--- config.mk ---
export PLATFORM = asap7
export DESIGN_NAME = bubble_access_sequencer_flat
export DESIGN_NICKNAME = d
export VERILOG_FILES = /design/src/rtl/bubble_access_sequencer_if.sv /design/src/rtl/bubble_access_sequencer.sv /design/src/flat_wrapper.sv
export SDC_FILE = /design/constraint.sdc
export NUM_CORES = 1
export LEC_CHECK = 0
export CAP_MARGIN = 10
export CORE_MARGIN = 1.2
export CORE_UTILIZATION = 57
export CORNER = TC
export CTS_CLUSTER_DIAMETER = 8
export DETAILED_ROUTE_END_ITERATION = 10
export DONT_BUFFER_PORTS = 1
export PLACE_DENSITY = 0.86
export SLEW_MARGIN = 10
export SYNTH_ARGS = -nofsm -noshare
export SYNTH_HDL_FRONTEND = slang
export SYNTH_SLANG_ARGS = --single-unit
--- constraint.sdc ---
# times in ps, capacitances in fF
create_clock -name MCLK -period 340 [get_ports MCLK]
set_input_delay 51 -clock MCLK [delete_from_list [all_inputs] [get_ports MCLK]]
set_output_delay 51 -clock MCLK [all_outputs]
set_load 5 [all_outputs]
--- src/rtl/bubble_access_sequencer_if.sv ---
// Page-loader handshake between the access sequencer (master) and the
// SPI-flash page buffer loader (slave).
interface bubble_access_sequencer_if;
   logic        LOAD_REQ;
   logic [11:0] LOAD_PAGE;
   logic        LOAD_BOOT;
   logic        LOAD_ACK;

   modport master (
      output LOAD_REQ,
      output LOAD_PAGE,
      output LOAD_BOOT,
      input  LOAD_ACK
   );

   modport slave (
      input  LOAD_REQ,
      input  LOAD_PAGE,
      input  LOAD_BOOT,
      output LOAD_ACK
   );
endinterface

--- src/rtl/bubble_access_sequencer.sv ---
// Bubble access sequencer: follows the host shift/replicate/boot strobes,
// tracks the bubble loop position and issues page-load requests.
// Optional build macro BUBBLE_ACC_STRETCH_EN stretches the access LED by
// 2^20 MCLK after each access ends.
module bubble_access_sequencer #(
   parameter int unsigned POSITIONS  = 2053,
   parameter int unsigned SHIFT_DIV  = 120,
   parameter int unsigned BOOT_PAGES = 128
) (
   input  logic                              MCLK,
   input  logic                              nMRST,
   input  logic                              nBSEN,
   input  logic                              nREPEN,
   input  logic                              nBOOTEN,
   bubble_access_sequencer_if.master         ld,
   output logic                              SHIFT_TICK,
   output logic [11:0]                       POSITION,
   output logic                              OVERRUN,
   output logic                              nLED_ACC
);

   localparam int unsigned DivW     = $clog2(SHIFT_DIV);
   localparam logic [DivW-1:0] DivLast  = DivW'(SHIFT_DIV - 1);
   localparam logic [11:0]     PosLast  = 12'(POSITIONS - 1);
   localparam logic [11:0]     BootLast = 12'(BOOT_PAGES - 1);

   typedef enum logic [1:0] {StIdle, StShifting, StRequest} state_e;

   state_e            state_q, state_d;
   logic [DivW-1:0]   div_q, div_d;
   logic              tick_q, tick_d;
   logic [11:0]       pos_q, pos_d;
   logic [11:0]       page_q, page_d;
   logic              lboot_q, lboot_d;
   logic              ovr_q, ovr_d;
   logic [11:0]       bcnt_q, bcnt_d;

   // Host strobes: bit 0 nBSEN, bit 1 nREPEN, bit 2 nBOOTEN
   logic [2:0] sync1_q, sync2_q, prev_q;

   logic bsen_fall, bsen_high, rep_fall, boot_mode, boot_clr, advance;

   // Two-stage synchronizer followed by the edge-detect stage
   always_ff @(posedge MCLK or negedge nMRST) begin
      if (!nMRST) begin
         sync1_q <= '1;
         sync2_q <= '1;
         prev_q  <= '1;
      end else begin
         sync1_q <= {nBOOTEN, nREPEN, nBSEN};
         sync2_q <= sync1_q;
         prev_q  <= sync2_q;
      end
   end

   assign bsen_fall = prev_q[0] & ~sync2_q[0];
   assign bsen_high = sync2_q[0];
   assign rep_fall  = prev_q[1] & ~sync2_q[1];
   assign boot_mode = ~prev_q[2];
   assign boot_clr  = prev_q[2];

   // State and datapath registers
   always_ff @(posedge MCLK or negedge nMRST) begin
      if (!nMRST) begin
         state_q <= StIdle;
         div_q   <= '0;
         tick_q  <= 1'b0;
         pos_q   <= '0;
         page_q  <= '0;
         lboot_q <= 1'b0;
         ovr_q   <= 1'b0;
         bcnt_q  <= '0;
      end else begin
         state_q <= state_d;
         div_q   <= div_d;
         tick_q  <= tick_d;
         pos_q   <= pos_d;
         page_q  <= page_d;
         lboot_q <= lboot_d;
         ovr_q   <= ovr_d;
         bcnt_q  <= bcnt_d;
      end
   end

   // Next-state: FSM transitions, shift divider, page latch and boot counter
   always_comb begin
      state_d = state_q;
      div_d   = div_q;
      tick_d  = 1'b0;
      pos_d   = pos_q;
      page_d  = page_q;
      lboot_d = lboot_q;
      ovr_d   = ovr_q;
      bcnt_d  = bcnt_q;
      advance = 1'b0;

      unique case (state_q)
         StIdle: begin
            div_d = '0;
            if (bsen_fall) state_d = StShifting;
         end
         StShifting: begin
            if (bsen_high) begin
               state_d = StIdle;
            end else begin
               advance = 1'b1;
               if (rep_fall) begin
                  // pos_q is still the pre-tick value if a tick lands this cycle
                  state_d = StRequest;
                  page_d  = boot_mode ? bcnt_q : pos_q;
                  lboot_d = boot_mode;
               end
            end
         end
         StRequest: begin
            advance = 1'b1;
            // A second replicate cannot be queued; flag it and keep the pending page
            if (rep_fall) ovr_d = 1'b1;
            if (ld.LOAD_ACK) begin
               state_d = bsen_high ? StIdle : StShifting;
               if (lboot_q) bcnt_d = (bcnt_q == BootLast) ? 12'd0 : bcnt_q + 12'd1;
            end
         end
         default: state_d = StIdle;
      endcase

      if (advance) begin
         if (div_q == DivLast) begin
            div_d  = '0;
            tick_d = 1'b1;
            pos_d  = (pos_q == PosLast) ? 12'd0 : pos_q + 12'd1;
         end else begin
            div_d = div_q + 1'b1;
         end
      end

      if (state_d == StIdle) div_d = '0;
      if (boot_clr) bcnt_d = '0;
   end

   assign ld.LOAD_REQ  = (state_q == StRequest);
   assign ld.LOAD_PAGE = page_q;
   assign ld.LOAD_BOOT = lboot_q;
   assign SHIFT_TICK   = tick_q;
   assign POSITION     = pos_q;
   assign OVERRUN      = ovr_q;

`ifdef BUBBLE_ACC_STRETCH_EN
   logic [20:0] stretch_q;

   // Reload the hold-off while busy, count it down once idle
   always_ff @(posedge MCLK or negedge nMRST) begin
      if (!nMRST) begin
         stretch_q <= '0;
      end else if (state_q != StIdle) begin
         stretch_q <= 21'h100000;
      end else if (stretch_q != '0) begin
         stretch_q <= stretch_q - 21'd1;
      end
   end

   assign nLED_ACC = (state_q == StIdle) && (stretch_q == '0);
`else
   assign nLED_ACC = (state_q == StIdle);
`endif

endmodule

--- src/flat_wrapper.sv ---
// flat-port wrapper written by rule: the top's interface ports become plain ports
module bubble_access_sequencer_flat 
#(
   parameter int unsigned POSITIONS  = 2053,
   parameter int unsigned SHIFT_DIV  = 120,
   parameter int unsigned BOOT_PAGES = 128
)
  (MCLK, nMRST, nBSEN, nREPEN, nBOOTEN, SHIFT_TICK, POSITION, OVERRUN, nLED_ACC, ld_LOAD_REQ, ld_LOAD_PAGE, ld_LOAD_BOOT, ld_LOAD_ACK);
  bubble_access_sequencer_if ld_i ();
  input  logic MCLK;
  input  logic nMRST;
  input  logic nBSEN;
  input  logic nREPEN;
  input  logic nBOOTEN;
  output logic SHIFT_TICK;
  output logic [11:0] POSITION;
  output logic OVERRUN;
  output logic nLED_ACC;
  output wire logic [$bits(ld_i.LOAD_REQ)-1:0] ld_LOAD_REQ;
  output wire logic [$bits(ld_i.LOAD_PAGE)-1:0] ld_LOAD_PAGE;
  output wire logic [$bits(ld_i.LOAD_BOOT)-1:0] ld_LOAD_BOOT;
  input wire logic [$bits(ld_i.LOAD_ACK)-1:0] ld_LOAD_ACK;
  assign ld_LOAD_REQ = ld_i.LOAD_REQ;
  assign ld_LOAD_PAGE = ld_i.LOAD_PAGE;
  assign ld_LOAD_BOOT = ld_i.LOAD_BOOT;
  assign ld_i.LOAD_ACK = ld_LOAD_ACK;
  bubble_access_sequencer #(.POSITIONS(POSITIONS), .SHIFT_DIV(SHIFT_DIV), .BOOT_PAGES(BOOT_PAGES)) u_core (.MCLK(MCLK), .nMRST(nMRST), .nBSEN(nBSEN), .nREPEN(nREPEN), .nBOOTEN(nBOOTEN), .ld(ld_i), .SHIFT_TICK(SHIFT_TICK), .POSITION(POSITION), .OVERRUN(OVERRUN), .nLED_ACC(nLED_ACC));
endmodule
==> load_flow_metrics.sql, run 1 <==
INSERT INTO impl_metrics (metric_group, metric, value, unit) VALUES
('critical_path', 'data_required_time_at_the_worst_endpoint', '383', 'ps'),
('die', 'dieArea', '120', 'um^2'),
('route', 'avgRoutedWirePerCell', '1.68', 'um'),
('critical_path', 'start_kind', 'flop', ''),
('logic_synthesis', 'netlist_area', '41.6', 'um^2'),
('logic_synthesis', 'ys_ff_latch', '57', ''),
('route', 'viasPerCell', '6.36', ''),
('die', 'coreArea', '71.0', 'um^2'),
('logic_synthesis', 'yosys-top-cells-area', 'DFFASRHQNx1, NAND2x1, OA21x2, INVx1, OR3x1', ''),
('grt', 'pin_count_of_the_biggest_net_entering_global_routing', '58', ''),
('route', 'm4_length', '91', 'um'),
('clock_tree', 'cts_resized', '0', ''),
('finish', 'finish.net_count', '362', ''),
('route', 'm2Wirelength', '239', 'um'),
('route', 'drt_pre_antenna_iters', '3', ''),
('flow_run', 'maxCapViolations', '0', ''),
('sta', 'worst_pin_slew', '258', 'ps'),
('finish', 'area_of_the_multi_input_gates', '17.2', 'um^2'),
('finish', 'postLayoutCoreUtil', '0.682', ''),
('logic_synthesis', 'ys_types', '31', ''),
('place', 'place.port_buffers', '0', ''),
('route', 'route.m3.wl', '359', 'um'),
('sta', 'final.setup_skew', '5.91', 'ps'),
('place', 'detailedPlacementHpwl', '520', 'um'),
('finish', 'area_growth_syn_to_layout', '16.3', '%'),
('critical_path', 'crit_path_end_kind', 'flop', ''),
('finish', 'layout-drive-gt1-share', '0.275', ''),
('logic_synthesis', 'post_synth_top_area_share', '0.519', ''),
('clock_tree', 'clock_path_buffers', '2', ''),
('clock_tree', 'holdBufCountCts', '9', ''),
('finish', 'num-fill-cells', '333', ''),
('status', 'run_status', 'finished clean', ''),
('clock_tree', 'cts_tree', 'built', ''),
('critical_path', 'setup.reg_to_reg.worst_slack', '30', 'ps'),
('clock_tree', 'clk_root_buffer_cell', 'BUFx2', ''),
('sta', 'hold_viol', '0', ''),
('sta', 'relSlewSlack', '0.194', ''),
('clock_tree', 'post-cts-setup-buffers', '0', ''),
('clock_tree', 'clk-insertion-delay-late', '61', 'ps'),
('clock_tree', 'tritoncts.num_buffers', '9', ''),
('clock_tree', 'cts_htree_levels', '3', ''),
('pwr', 'vdd.ir_drop.worst', '2.71', 'mV'),
('critical_path', 'worst-endpoint-arrival', '353', 'ps'),
('logic_synthesis', 'synthesis.yosys.warnings', '1', ''),
('sta', 'setup_viol_count_final', '0', ''),
('sta', 'timing.final.crit_share', '0.912', ''),
('pwr', 'static-leakage-power', '32.3', 'nW'),
('sta', 'final_max_slew_viol_count', '0', ''),
('route', 'routed_wl', '710', 'um'),
('die', 'i_o_pin_count', '35', ''),
('grt', 'grt_util_all_layers', '0.0763', ''),
('clock_tree', 'clk_pin_slew', '28', 'ps'),
('finish', 'n_antenna_cell', '0', ''),
('logic_synthesis', 'synth-seq-area-share', '0.519', ''),
('logic_synthesis', 'postSynthAreaPerCell', '0.150', 'um^2'),
('logic_synthesis', 'synth_cells', '277', ''),
('sta', 'setup_total_negative_slack', '0', 'ps'),
('sta', 'fin_crit', '310', 'ps'),
('sta', 'timing_limited_maximum_frequency', '3.22', 'GHz'),
('logic_synthesis', 'most_used_flip_flop_cell_after_synthesis', 'DFFASRHQNx1', ''),
('route', 'route.vias.total', '2682', ''),
('die', 'num_rows', '31', ''),
('die', 'fp.dieH', '10.9', 'um'),
('clock_tree', 'number_of_clock_sinks', '57', ''),
('route', 'final_antenna_net_count', '0', ''),
('pwr', 'power-per-cell-area', '8840', 'nW/um^2'),
('die', 'initial_core_util', '0.586', ''),
('logic_synthesis', 'synth_top_cell_by_area', 'DFFASRHQNx1', ''),
('die', 'chipWidth', '10.9', 'um'),
('sta', 'rsz_0062_raised_after_global_routing', 'no', ''),
('finish', 'leading_cell_types_in_the_layout_fill_and_taps_excluded', 'DFFASRHQNx1, TIEHIx1, INVx1', ''),
('place', 'placer_s_final_routability_congestion_estimate', '0.568', ''),
('route', 'dr.first_iter.drc_count', '98', ''),
('grt', 'grt_first_pass_wirelength', '1.16', 'mm'),
('finish', 'seqCellArea', '21.6', 'um^2'),
('critical_path', 'critPathMaxFanout', '14', ''),
('hold_path', 'hold_class', 'in -> reg', ''),
('critical_path', 'worst-setup-path-type', 'reg -> reg', ''),
('grt', 'grt_pass1_vias', '2389', ''),
('route', 'post-route-drc-count', '0', ''),
('grt', 'grt-ovfl-total', '0', ''),
('logic_synthesis', 'fraction_of_registers_with_async_set_or_reset_after_synthesis', '1.00', '');
-- cell families (layout without fill, tap and decap cells) --
logic type	Yosys count	count (layout)	synth area share
buf+inv	54	81	0.0669
xor+xnor	16	16	0.0631
simple gates	101	101	0.224
other cells	1	57	0.00105
compound gates	48	48	0.125
flops	57	57	0.519
-- final timing paths --
| check | startpoint | end | cells after the start |
|---|---|---|---|
| min | ld_LOAD_ACK | u_core.state_q[1] | 3 |
| min reg2reg | u_core.sync1_q[0] | u_core.sync2_q[0] | 1 |
| max | u_core.div_q[1] | u_core.POSITION[6] | 5 |
| min in group asynchronous | nMRST | u_core.SHIFT_TICK | 1 |
| max reg2reg | u_core.div_q[1] | u_core.POSITION[6] | 5 |
| max in group asynchronous | nMRST | u_core.sync2_q[0] | 1 |
-- critical path: stages, from the launching register on --
cell         delay [ps]
DFFASRHQNx1          65
OR3x2                46
OR5x1                55
AO21x2               48
OR4x1                45
XNOR2x2              30
-- routing by layer --
layer  track usage  vias up  share of wire
M7               0        -              0
M6               0        0              0
M5          0.0305        0          0.027
M4          0.0344       23           0.13
M3           0.148      186           0.51
M2           0.163     1470           0.34
M1               -     1003              -
-- sequential cells by signal (all words and copies together) (netlist names), 2 cells and up --
| name | count |
|---|---|
| u_core.POSITION | 12 |
| u_core.bcnt_q | 12 |
| u_core.div_q | 7 |
| u_core.ld.LOAD_PAGE | 12 |
| u_core.prev_q | 3 |
| u_core.state_q | 2 |
| u_core.sync1_q | 3 |
| u_core.sync2_q | 3 |
-- through the flow --
stage	instances	hold WS, ps	instance area, um^2	total power [W]	setup WS [ps]
final	422	13.1	48.4	0.000428	29.9
after global routing	422	6.54	48.4	0.000443	15.5
after CTS	419	1.20	48.1	0.000429	32.4
after detailed placement	395	31.0	45.9	0.000284	37.5
after global placement	395	31.1	45.9	0.000282	42.8
after floorplan	333	24.3	44.0	0.000275	35.5
-- Yosys cell counts, types with 4 or more instances --
cell and count:
AND2x2 11, NAND2x1 32, OR3x1 14, OR2x2 5, AO21x1 5, DFFASRHQNx1 57
XNOR2x1 4, AND3x1 13, OR5x1 8, OA21x2 27, OR4x1 9, XOR2x2 7
BUFx2 9, OAI21x1 8, XNOR2x2 5, INVx1 42, NOR2x1 4
-- layout make-up --
cell class,count,share of cell area
Sequential cell,57,0.447
Multi-Input combinational cell,165,0.355
Tie cell,57,0.0516
Inverter,43,0.0392
Timing Repair Buffer,23,0.0380
Tap cell,62,0.0374
Clock buffer,14,0.0308
Clock inverter,1,0.00151
-- report_power, final --
part | internal, W | leakage (nW) | switching [W]
clock | 0.0000743 | 1.85 | 0.0000688
sequential | 0.000165 | 8.91 | 0.0000167
combinational | 0.0000362 | 21.5 | 0.0000669
Power figures use the tool's default switching activity.
==> inputs of run 2 (changes only) <==
--- a/config.mk
+++ b/config.mk
@@ -12,7 +12,7 @@
 export CTS_CLUSTER_DIAMETER = 8
 export DETAILED_ROUTE_END_ITERATION = 10
 export DONT_BUFFER_PORTS = 1
-export PLACE_DENSITY = 0.86
+export PLACE_DENSITY = 0.89
 export SLEW_MARGIN = 10
 export SYNTH_ARGS = -nofsm -noshare
 export SYNTH_HDL_FRONTEND = slang
==> constraint.sdc (replaced) <==
# times in ps, capacitances in fF
create_clock -name MCLK -period 260 [get_ports MCLK]
set_input_delay 39 -clock MCLK [delete_from_list [all_inputs] [get_ports MCLK]]
set_output_delay 39 -clock MCLK [all_outputs]
set_load 5 [all_outputs]
==> run 2 against run 1 <==
The flow now finishes with violations (negative setup slack); die area unchanged; first-iteration DRC count down 38%; register-to-register slack worse by 51 ps; non-clock buffer count up 51; final area up 10%; worst setup slack worse by 51 ps; wire length up 23%; clock power up 33%; combinational power up 45%; sequential power up 30%; largest cell class unchanged; utilization up 7.0 points; flip-flop and latch count unchanged; critical path type unchanged; highest routed layer unchanged.
==> load_flow_metrics.sql, run 2 (synthesized netlist as in run 1, its figures left out) <==
INSERT INTO impl_metrics (metric_group, metric, value, unit) VALUES
('critical_path', 'worst_path_max_delay_cell', 'DFFASRHQNx1', ''),
('route', 'route.m3.wl', '465', 'um'),
('pwr', 'vdd.ir_drop.worst', '3.57', 'mV'),
('pwr', 'totalPowerFinal', '0.000574', 'W'),
('grt', 'grt_first_pass_wirelength', '1.31', 'mm'),
('clock_tree', 'cts_tree', 'built', ''),
('die', 'fp.dieH', '10.9', 'um'),
('flow_run', 'maxCapViolations', '0', ''),
('place', 'placer_s_final_routability_congestion_estimate', '0.576', ''),
('route', 'dr.first_iter.drc_count', '61', ''),
('route', 'm4_length', '113', 'um'),
('critical_path', 'data_required_time_at_the_worst_endpoint', '303', 'ps'),
('sta', 'setup_slack', '-20.7', 'ps'),
('sta', 'worst_pin_slew', '255', 'ps'),
('hold_path', 'hold_class', 'in -> reg', ''),
('clock_tree', 'clock_path_buffers', '2', ''),
('route', 'route.vias.total', '2978', ''),
('clock_tree', 'clk_pin_slew', '29', 'ps'),
('critical_path', 'crit_chain', 'OR3x2, OR5x1, AO21x2, BUFx3, OR3x1, XNOR2x1', ''),
('critical_path', 'path_depth', '6', ''),
('critical_path', 'critPathMaxFanout', '8', ''),
('clock_tree', 'cts_htree_levels', '3', ''),
('sta', 'hold_viol', '0', ''),
('die', 'dieArea', '120', 'um^2'),
('place', 'detailedPlacementHpwl', '590', 'um'),
('place', 'place.port_buffers', '0', ''),
('sta', 'timing.final.crit_share', '1.08', ''),
('grt', 'pin_count_of_the_biggest_net_entering_global_routing', '58', ''),
('clock_tree', 'clk-insertion-delay-late', '62', 'ps'),
('pwr', 'power-per-cell-area', '10700', 'nW/um^2'),
('route', 'viasPerCell', '6.30', ''),
('route', 'routed_wl', '872', 'um'),
('route', 'm2Wirelength', '275', 'um'),
('critical_path', 'critPathTopFamily', 'simple AND/OR/NAND/NOR gates', ''),
('sta', 'setup_viol_count_final', '20', ''),
('pwr', 'static-leakage-power', '43.8', 'nW'),
('sta', 'final.setup_skew', '4.82', 'ps'),
('route', 'post-route-drc-count', '0', ''),
('grt', 'grt_util_all_layers', '0.0864', ''),
('route', 'avgRoutedWirePerCell', '1.84', 'um'),
('finish', 'n_antenna_cell', '0', ''),
('finish', 'postLayoutCoreUtil', '0.752', ''),
('route', 'drt_pre_antenna_iters', '3', ''),
('critical_path', 'startpoint', 'u_core.div_q[0]', ''),
('sta', 'final_max_slew_viol_count', '0', ''),
('critical_path', 'worst-setup-path-type', 'reg -> reg', ''),
('clock_tree', 'clk_root_buffer_cell', 'BUFx2', ''),
('critical_path', 'timing.reg2reg.worst_path_depth', '6', ''),
('finish', 'area_growth_syn_to_layout', '28.3', '%'),
('route', 'final_antenna_net_count', '0', ''),
('finish', 'leading_cell_types_in_the_layout_fill_and_taps_excluded', 'DFFASRHQNx1, TIEHIx1, BUFx3', ''),
('hold_path', 'worstHoldStart', 'nREPEN', ''),
('finish', 'num-fill-cells', '315', ''),
('die', 'i_o_pin_count', '35', ''),
('hold_path', 'whs_path_depth', '3', ''),
('sta', 'relSlewSlack', '0.203', ''),
('sta', 'fin_crit', '281', 'ps'),
('place', 'placement.setup.worst_slack', '-17.8', 'ps'),
('die', 'coreArea', '71.0', 'um^2'),
('critical_path', 'crit_path_end_kind', 'flop', ''),
('critical_path', 'critPathMaxStageDelay', '67', 'ps'),
('finish', 'final_non_filler_cell_total', '473', ''),
('die', 'chipWidth', '10.9', 'um'),
('clock_tree', 'number_of_clock_sinks', '57', ''),
('critical_path', 'timing.rr.start', 'u_core.div_q[0]', ''),
('critical_path', 'worst-path-buf-inv', '1', ''),
('place', 'placedCellCount', '434', ''),
('sta', 'timing_limited_maximum_frequency', '3.56', 'GHz'),
('critical_path', 'worst-endpoint-arrival', '324', 'ps'),
('sta', 'timing.hold.ws', '6.87', 'ps'),
('finish', 'finish.net_count', '413', ''),
('status', 'run_status', 'finished, violations left', ''),
('grt', 'grt_pass1_vias', '2646', ''),
('finish', 'layout-drive-gt1-share', '0.372', ''),
('status', 'violated_checks', 'negative setup slack', ''),
('clock_tree', 'tritoncts.num_buffers', '9', ''),
('die', 'num_rows', '31', ''),
('die', 'initial_core_util', '0.586', ''),
('sta', 'rsz_0062_raised_after_global_routing', 'yes', ''),
('grt', 'grt-ovfl-total', '0', ''),
('critical_path', 'start_kind', 'flop', '');
==> run 2: repair_timing <==
action / CTS / global route
cloned: 0 / 0
resized for setup: 7 / 5
hold buffers: 13 / 1
pin swaps: 9 / 2
endpoints found under the setup margin: 13 / 29
hold endpoints to repair: 61 / 1
setup buffers: 6 / 5
==> run 2: layer usage <==
| metal | up-vias | GRT usage | part of all wire |
|---|---|---|---|
| M1 | 1107 | - | - |
| M3 | 233 | 0.175 | 0.53 |
| M4 | 19 | 0.0433 | 0.13 |
| M5 | 0 | 0.0212 | 0.021 |
| M2 | 1619 | 0.183 | 0.32 |
| M7 | - | 0 | 0 |
| M6 | 0 | 0 | 0 |
==> run 2: cell type report <==
type	count	area [um^2]	area share
inverters	43	1.97	0.0369
well taps	62	1.81	0.0339
multi-input cells	165	17.3	0.324
repair buffers	74	6.62	0.124
tie cells	57	2.49	0.0467
flip-flops and latches	57	21.6	0.405
clock inverters	1	0.0729	0.00137
clock buffers	14	1.49	0.0279
==> run 2: power breakdown <==
part | switching [W] | total, W | internal (W)
clock | 0.0000926 | 0.000190 | 0.0000972
sequential | 0.0000194 | 0.000235 | 0.000215
combinational | 0.0000941 | 0.000149 | 0.0000550
total | 0.000206 | 0.000574 | 0.000368
==> run 2: per-stage QoR <==
| stage | instance area, um^2 | TNS (ps) |
|---|---|---|
| after global routing | 53.4 | -306 |
| final | 53.4 | -203 |
| after detailed placement | 49.5 | -90.2 |
| after CTS | 52.6 | -126 |
| after global placement | 49.5 | -31.3 |
| after floorplan | 44.1 | -382 |
==> run 2: worst paths after layout <==
path	end	slack, ps
max	u_core.POSITION[7]	-21
max reg2reg	u_core.POSITION[7]	-21
min	u_core.sync1_q[1]	7
min in group asynchronous	u_core.POSITION[2]	23
min reg2reg	u_core.prev_q[2]	44
max in group asynchronous	u_core.sync2_q[2]	125
==> run 2: worst reg2reg max path, delay by kind of cell (launching register included) <==
family | cells | stage delay [ps]
XOR/XNOR | 1 | 15
AND/OR/NAND/NOR | 3 | 115
buffers and inverters | 1 | 26
flip-flops | 1 | 67
AO/OA/AOI/OAI | 1 | 40
